--- config.mk ---
export PLATFORM = ihp-sg13g2
export DESIGN_NAME = msf_encoder
export DESIGN_NICKNAME = d
export VERILOG_FILES = /design/src/rtl/msf_encoder_pkg.sv /design/src/rtl/msf_frame_bits.sv /design/src/rtl/msf_encoder.sv
export SDC_FILE = /design/constraint.sdc
export NUM_CORES = 1
export LEC_CHECK = 0
export CAP_MARGIN = 10
export CORE_MARGIN = 20
export CORE_UTILIZATION = 40
export CTS_CLUSTER_SIZE = 8
export DETAILED_ROUTE_END_ITERATION = 6
export DONT_BUFFER_PORTS = 1
export PLACE_DENSITY = 0.61
export SLEW_MARGIN = 10
export SYNTH_ARGS = -nofsm -noshare
export SYNTH_HDL_FRONTEND = slang
export SYNTH_SLANG_ARGS = --single-unit
--- constraint.sdc ---
create_clock -name clk_i -period 2.5 [get_ports clk_i]
set_input_delay 0.25 -clock clk_i [delete_from_list [all_inputs] [get_ports clk_i]]
set_output_delay 0.25 -clock clk_i [all_outputs]
set_load 0.03 [all_outputs]
--- src/rtl/msf_encoder_pkg.sv ---
// Shared constants, state type and BCD field bundle for the MSF time-code encoder.
package msf_encoder_pkg;

   localparam int unsigned SLOTS_PER_SEC  = 10;
   localparam int unsigned SECS_PER_FRAME = 60;
   localparam int unsigned MARKER_SLOTS   = 5;
   localparam logic [7:0]  MARKER_PATTERN = 8'b0111_1110;

   localparam int unsigned YEAR_FIRST   = 17;
   localparam int unsigned YEAR_LAST    = 24;
   localparam int unsigned DATE_FIRST   = 25;
   localparam int unsigned DATE_LAST    = 35;
   localparam int unsigned DOW_FIRST    = 36;
   localparam int unsigned DOW_LAST     = 38;
   localparam int unsigned TIME_FIRST   = 39;
   localparam int unsigned TIME_LAST    = 51;
   localparam int unsigned MARKER_FIRST = 52;
   localparam int unsigned MARKER_LAST  = 59;

   localparam int unsigned PAR_YEAR_SEC = 54;
   localparam int unsigned PAR_DATE_SEC = 55;
   localparam int unsigned PAR_DOW_SEC  = 56;
   localparam int unsigned PAR_TIME_SEC = 57;

   localparam int unsigned FIELD_BITS = TIME_LAST - YEAR_FIRST + 1;

   typedef enum logic {StIdle, StTx} state_e;

   // Member order matches transmission order, so the packed vector's MSB is second 17.
   typedef struct packed {
      logic [3:0] year_h;
      logic [3:0] year_l;
      logic       month_h;
      logic [3:0] month_l;
      logic [1:0] day_h;
      logic [3:0] day_l;
      logic [2:0] dow;
      logic [1:0] hour_h;
      logic [3:0] hour_l;
      logic [2:0] minute_h;
      logic [3:0] minute_l;
   } msf_fields_t;

   // Bit that makes the A bits of seconds first..last plus itself odd in ones.
   function automatic logic odd_parity(input logic [FIELD_BITS-1:0] data,
                                       input int unsigned first, input int unsigned last);
      logic p;
      p = 1'b1;
      for (int unsigned s = YEAR_FIRST; s <= TIME_LAST; s++) begin
         if (s >= first && s <= last) p = p ^ data[TIME_LAST - s];
      end
      return p;
   endfunction

endpackage

--- src/rtl/msf_frame_bits.sv ---
// Combinational map from second index and latched time fields to the A/B data bits.
module msf_frame_bits
   import msf_encoder_pkg::*;
(
   input  logic [5:0]  second,
   input  msf_fields_t fields,
   output logic        bit_a,
   output logic        bit_b
);

   logic [FIELD_BITS-1:0] data;
   logic [5:0]            data_off;
   logic [2:0]            mark_off;

   assign data = fields;

   always_comb begin
      bit_a    = 1'b0;
      bit_b    = 1'b0;
      data_off = 6'(TIME_LAST) - second;
      mark_off = 3'(6'(MARKER_LAST) - second);

      if (second >= 6'(YEAR_FIRST) && second <= 6'(TIME_LAST)) begin
         bit_a = data[data_off];
      end else if (second >= 6'(MARKER_FIRST)) begin
         bit_a = MARKER_PATTERN[mark_off];
      end

      case (second)
         6'(PAR_YEAR_SEC): bit_b = odd_parity(data, YEAR_FIRST, YEAR_LAST);
         6'(PAR_DATE_SEC): bit_b = odd_parity(data, DATE_FIRST, DATE_LAST);
         6'(PAR_DOW_SEC):  bit_b = odd_parity(data, DOW_FIRST, DOW_LAST);
         6'(PAR_TIME_SEC): bit_b = odd_parity(data, TIME_FIRST, TIME_LAST);
         default:          bit_b = 1'b0;
      endcase
   end

endmodule

--- src/rtl/msf_encoder.sv ---
// MSF time-code frame generator: slot/second timing, IDLE/TX control and double-buffered
// time fields so a new minute can be queued while the current one is on air.
module msf_encoder
   import msf_encoder_pkg::*;
#(
   parameter int unsigned CLK_FREQ = 12500
) (
   input  logic       clk_i,
   input  logic       rst_i,
   input  logic       load_i,
   input  logic [3:0] year_h_i,
   input  logic [3:0] year_l_i,
   input  logic       month_h_i,
   input  logic [3:0] month_l_i,
   input  logic [1:0] day_h_i,
   input  logic [3:0] day_l_i,
   input  logic [2:0] dow_i,
   input  logic [1:0] hour_h_i,
   input  logic [3:0] hour_l_i,
   input  logic [2:0] minute_h_i,
   input  logic [3:0] minute_l_i,
   output logic       msf_o,
   output logic [5:0] second_o,
   output logic       minute_start_o,
   output logic       busy_o
);

   localparam int unsigned SLOT_CYC = CLK_FREQ / 10;
   localparam int unsigned CW       = (SLOT_CYC > 1) ? $clog2(SLOT_CYC) : 1;

   state_e        state_q, state_d;
   logic [CW-1:0] cyc_q, cyc_d;
   logic [3:0]    slot_q, slot_d;
   logic [5:0]    sec_q, sec_d;
   msf_fields_t   active_q, active_d, shadow_q, shadow_d, in_fields;
   logic          pending_q, pending_d;
   logic          slot_end, sec_end, frame_end;
   logic          bit_a, bit_b, msf_d, minute_start_d;

   assign in_fields = '{year_h: year_h_i, year_l: year_l_i, month_h: month_h_i,
                        month_l: month_l_i, day_h: day_h_i, day_l: day_l_i, dow: dow_i,
                        hour_h: hour_h_i, hour_l: hour_l_i, minute_h: minute_h_i,
                        minute_l: minute_l_i};

   always_comb begin
      state_d   = state_q;
      cyc_d     = cyc_q;
      slot_d    = slot_q;
      sec_d     = sec_q;
      active_d  = active_q;
      shadow_d  = shadow_q;
      pending_d = pending_q;
      slot_end  = cyc_q == CW'(SLOT_CYC - 1);
      sec_end   = slot_end && slot_q == 4'(SLOTS_PER_SEC - 1);
      frame_end = sec_end && sec_q == 6'(SECS_PER_FRAME - 1);

      case (state_q)
         StIdle: begin
            if (load_i) begin
               state_d  = StTx;
               active_d = in_fields;
            end
         end
         StTx: begin
            cyc_d  = slot_end ? '0 : cyc_q + 1'b1;
            slot_d = sec_end ? '0 : (slot_end ? slot_q + 4'd1 : slot_q);
            sec_d  = frame_end ? '0 : (sec_end ? sec_q + 6'd1 : sec_q);
            // A load on the frame's last cycle bypasses the shadow and wins outright.
            if (frame_end) begin
               pending_d = 1'b0;
               if (load_i)         active_d = in_fields;
               else if (pending_q) active_d = shadow_q;
            end else if (load_i) begin
               shadow_d  = in_fields;
               pending_d = 1'b1;
            end
         end
         default: state_d = StIdle;
      endcase
   end

   msf_frame_bits u_frame_bits (
      .second (sec_d),
      .fields (active_d),
      .bit_a  (bit_a),
      .bit_b  (bit_b)
   );

   // Output level is decoded from next-state values so msf_o lines up with the counters.
   always_comb begin
      msf_d = 1'b0;
      if (state_d == StTx) begin
         if (sec_d == '0) begin
            msf_d = slot_d < 4'(MARKER_SLOTS);
         end else begin
            case (slot_d)
               4'd0:    msf_d = 1'b1;
               4'd1:    msf_d = bit_a;
               4'd2:    msf_d = bit_b;
               default: msf_d = 1'b0;
            endcase
         end
      end
      minute_start_d = state_d == StTx && sec_d == '0 && slot_d == '0 && cyc_d == '0;
   end

   always_ff @(posedge clk_i) begin
      if (rst_i) begin
         state_q        <= StIdle;
         cyc_q          <= '0;
         slot_q         <= '0;
         sec_q          <= '0;
         active_q       <= '0;
         shadow_q       <= '0;
         pending_q      <= 1'b0;
         msf_o          <= 1'b0;
         minute_start_o <= 1'b0;
      end else begin
         state_q        <= state_d;
         cyc_q          <= cyc_d;
         slot_q         <= slot_d;
         sec_q          <= sec_d;
         active_q       <= active_d;
         shadow_q       <= shadow_d;
         pending_q      <= pending_d;
         msf_o          <= msf_d;
         minute_start_o <= minute_start_d;
      end
   end

   assign busy_o   = state_q == StTx;
   assign second_o = sec_q;

endmodule

==> results.py <==
metrics = {
    "clock_tree": {
        "cts_sinks": 95,
        "clk_pin_slew_worst_paths_ns": 0.03,
        "worst_skew_pair.late_latency_ns": 0.30,
        "cts-root-to-sink-buffers": 2,
        "ctsHtreeMaxLevel": 4,
        "count_of_hold_buffers_inserted_by_post_cts_repair": 0,
        "num_cts_buffers": 17,
        "clockRootBuffer": "buf_8",
        "cts_tree": "built",
    },
    "floorplanning": {
        "floorplan.die_area_um2": 43100,
        "design.portCount": 47,
        "die-height_um": 208,
        "area_of_the_placeable_core_um2": 27200,
        "fp.dieW_um": 208,
        "floorplan.rows": 43,
        "initial_utilization": 0.414,
        "well_tap_count": 0,
    },
    "worst_setup_path": {
        "required_ns": 2.68,
        "critical_path.cell_chain": "nand3b_1 > buf_4 > nor3_2 > buf_1 > and2_2 > and2_1 > buf_2 > a221oi_1 > xnor2_1 > xnor2_1 > xnor2_1 > xnor2_1 > nand4_1 > nand4_1 > a21oi_2 > a21oi_2",
        "crit_path_frequent_cell": "xnor2_1",
        "start_kind": "flip-flop",
        "critical_path_type": "flip-flop to flip-flop",
        "slowest_stage": "dfrbpq_1",
        "worst-endpoint-arrival_ns": 2.52,
        "critical-path-top-delay-family": "simple AND/OR/NAND/NOR gates",
        "slowest_delay_ns": 0.21,
        "timing.critical_path.fanout_max": 8,
        "crit_buf_inv": 3,
        "setup.worst_path.end_class": "flip-flop",
    },
    "global_routing": {
        "top_usage_layer": "Metal2",
        "groute.layer.metal3.usage": 0.125,
        "global_route.usage.metal4": 0.000937,
        "grt_overflow_total": 0,
        "grt_pass1_vias": 5513,
        "grt_antenna_before_repair": 0,
        "largest_net_degree_at_the_start_of_global_routing": 94,
        "gr-usage-metal2": 0.197,
        "grt_pass1_wl_um": 38100,
        "gr-usage-all-layers": 0.0787,
    },
    "route": {
        "metal4RoutedLength_um": 761,
        "route.vias.total": 5554,
        "routed_wl_um": 24400,
        "routed_via_density": 6.18,
        "route.detailed.drc": 0,
        "firstDrtPassIters": 4,
        "wl_metal3_um": 10900,
        "drt-initial-drc-count": 266,
        "drt.antenna.violating_nets": 0,
        "route.layer.metal2.wl_um": 12700,
        "route.detailed.wl_per_inst_um": 27.2,
    },
    "logic_synthesis": {
        "synth_top_cell_area_share": 0.414,
        "synth_largest_area_cell": "dfrbpq_1",
        "postSynthCellCount": 758,
        "synth.lib_cells_used.distinct": 38,
        "yosys-top-cells-area": "dfrbpq_1, nand2_1, a21oi_1, nor2_1, xnor2_1",
        "yosysMostFrequentCell": "nand2_1",
        "syn_area_per_cell_um2": 14.8,
        "synth.yosys.seq_area_share": 0.414,
        "ys_seq_elements": 95,
        "synth_ff_type": "dfrbpq_1",
        "synth-warning-count": 1,
        "netlist_top_cells_count": "nand2_1, dfrbpq_1, nor2_1",
        "mappedNetlistArea_um2": 11200,
    },
    "sta": {
        "max_fanout_violation_count": 1,
        "finalHoldViolCount": 0,
        "slew-limit-headroom": 0.808,
        "slew_viol_final": 0,
        "timing.final.setup_violations": 0,
        "fin_worst_skew_ns": 0.00564,
        "timing_worst_slew_pin_value_ns": 0.481,
        "finalCritPeriodShare": 0.935,
        "fmaxAchievable_ghz": 0.428,
        "finalWorstPathRequiredPeriod_ns": 2.34,
        "final.hold.worst_slack_ns": 0.0150,
    },
    "run_status": {
        "outcome": "complete, but fails checks",
        "failed_checks": "max-fanout violations",
    },
    "cells_and_area": {
        "filler_cell_count": 1654,
        "layout-area-overhead-vs-synth_pct": 13.2,
        "final_net_count": 937,
        "final_cells": 898,
        "layout-drive-gt1-share": 0.0579,
        "antenna_cells_inserted": 0,
    },
    "hold_path": {
        "timing.hold.worst.class": "input pin to flip-flop",
    },
    "placed_design": {
        "place_congestion": 0.481,
        "placement.io_buffers": 0,
        "hpwl_after_detailed_placement_um": 19100,
        "placedCellCount": 872,
    },
    "pwr": {
        "irDropWorstVdd_v": 0.00428,
        "cellLeakagePower_uw": 0.951,
        "power-per-cell-area_nw_per_um2": 306,
    },
    "job": {
        "max_cap_viol_count": 0,
    },
}
## sequential cells by signal (all words and copies together) (netlist names)
name	cells
second_o	6
cyc_q	11
minute_start_o	1
shadow_q	35
msf_o	1
busy_o	1
active_q	35
pending_q	1
slot_q	4
## cells in the final DEF (no fill, tap or decap), types with 23 or more instances in the layout
cell type,n
nor3_1,26
and2_1,23
o21ai_1,40
inv_1,23
nor2_1,70
tiehi,95
dfrbpq_1,95
buf_1,79
a21oi_1,67
nand3_1,41
nand2_1,102
a221oi_1,26
xnor2_1,34
## report_power, final
part,switching (uW),internal (uW),total [uW]
Sequential,21.8,2130,2150
Clock,459,959,1420
Combinational,188,139,327
Total,669,3230,3900
## final timing paths
path | from | to | slack (ns) | depth (start not counted)
worst min-delay path | rst_i | shadow_q[20] | 0.02 | 1
worst max register to register | cyc_q[4] | msf_o | 0.16 | 16
worst min register to register | shadow_q[24] | shadow_q[24] | 0.29 | 2
worst max-delay path | cyc_q[4] | msf_o | 0.16 | 16
## cells by family after synthesis
group / Yosys count / share of synthesized area
AO/OA/AOI/OAI: 160 / 0.148
multiplexers: 17 / 0.0274
XOR/XNOR: 49 / 0.0632
flip-flops: 95 / 0.414
buffers and inverters: 84 / 0.0737
other: 1 / 0.000645
AND/OR/NAND/NOR: 352 / 0.273
## stage by stage
| step | area [um2] | total power, uW | TNS [ns] | util | setup slack, ns |
|---|---|---|---|---|---|
| 3_3_place_gp | 11900 | 2490 | 0 | 0.437 | 0.0986 |
| 4_1_cts | 12600 | 3920 | 0 | 0.465 | 0.0454 |
| 2_1_floorplan | 11900 | 2430 | 0 | - | 0.262 |
| 3_5_place_dp | 11900 | 2490 | 0 | 0.437 | 0.0500 |
| 5_1_grt | 12700 | 4020 | -0.00419 | 0.469 | -0.00419 |
| 6_report | 12700 | 3900 | 0 | 0.469 | 0.162 |
## repair_timing
item	in CTS	in global routing
gates resized for setup	0	12
setup buffers	0	8
endpoints found under the setup margin	0	1
## final cells by class
type | instances | area, um2 | area share
tie | 95 | 689 | 0.0542
clock inverter | 1 | 5.44 | 0.000428
clock buffer | 17 | 749 | 0.0589
multi-input combinational | 578 | 5800 | 0.456
timing repair buffer | 90 | 713 | 0.0560
inverter | 22 | 120 | 0.00941
sequential | 95 | 4650 | 0.366
## per-layer routing
metal	vias up	share of wire
Metal1	2884	-
Metal2	2526	0.52
Metal3	144	0.45
Metal4	0	0.031
Metal5	-	0
Note: power is estimated with default switching activity, not from simulation.
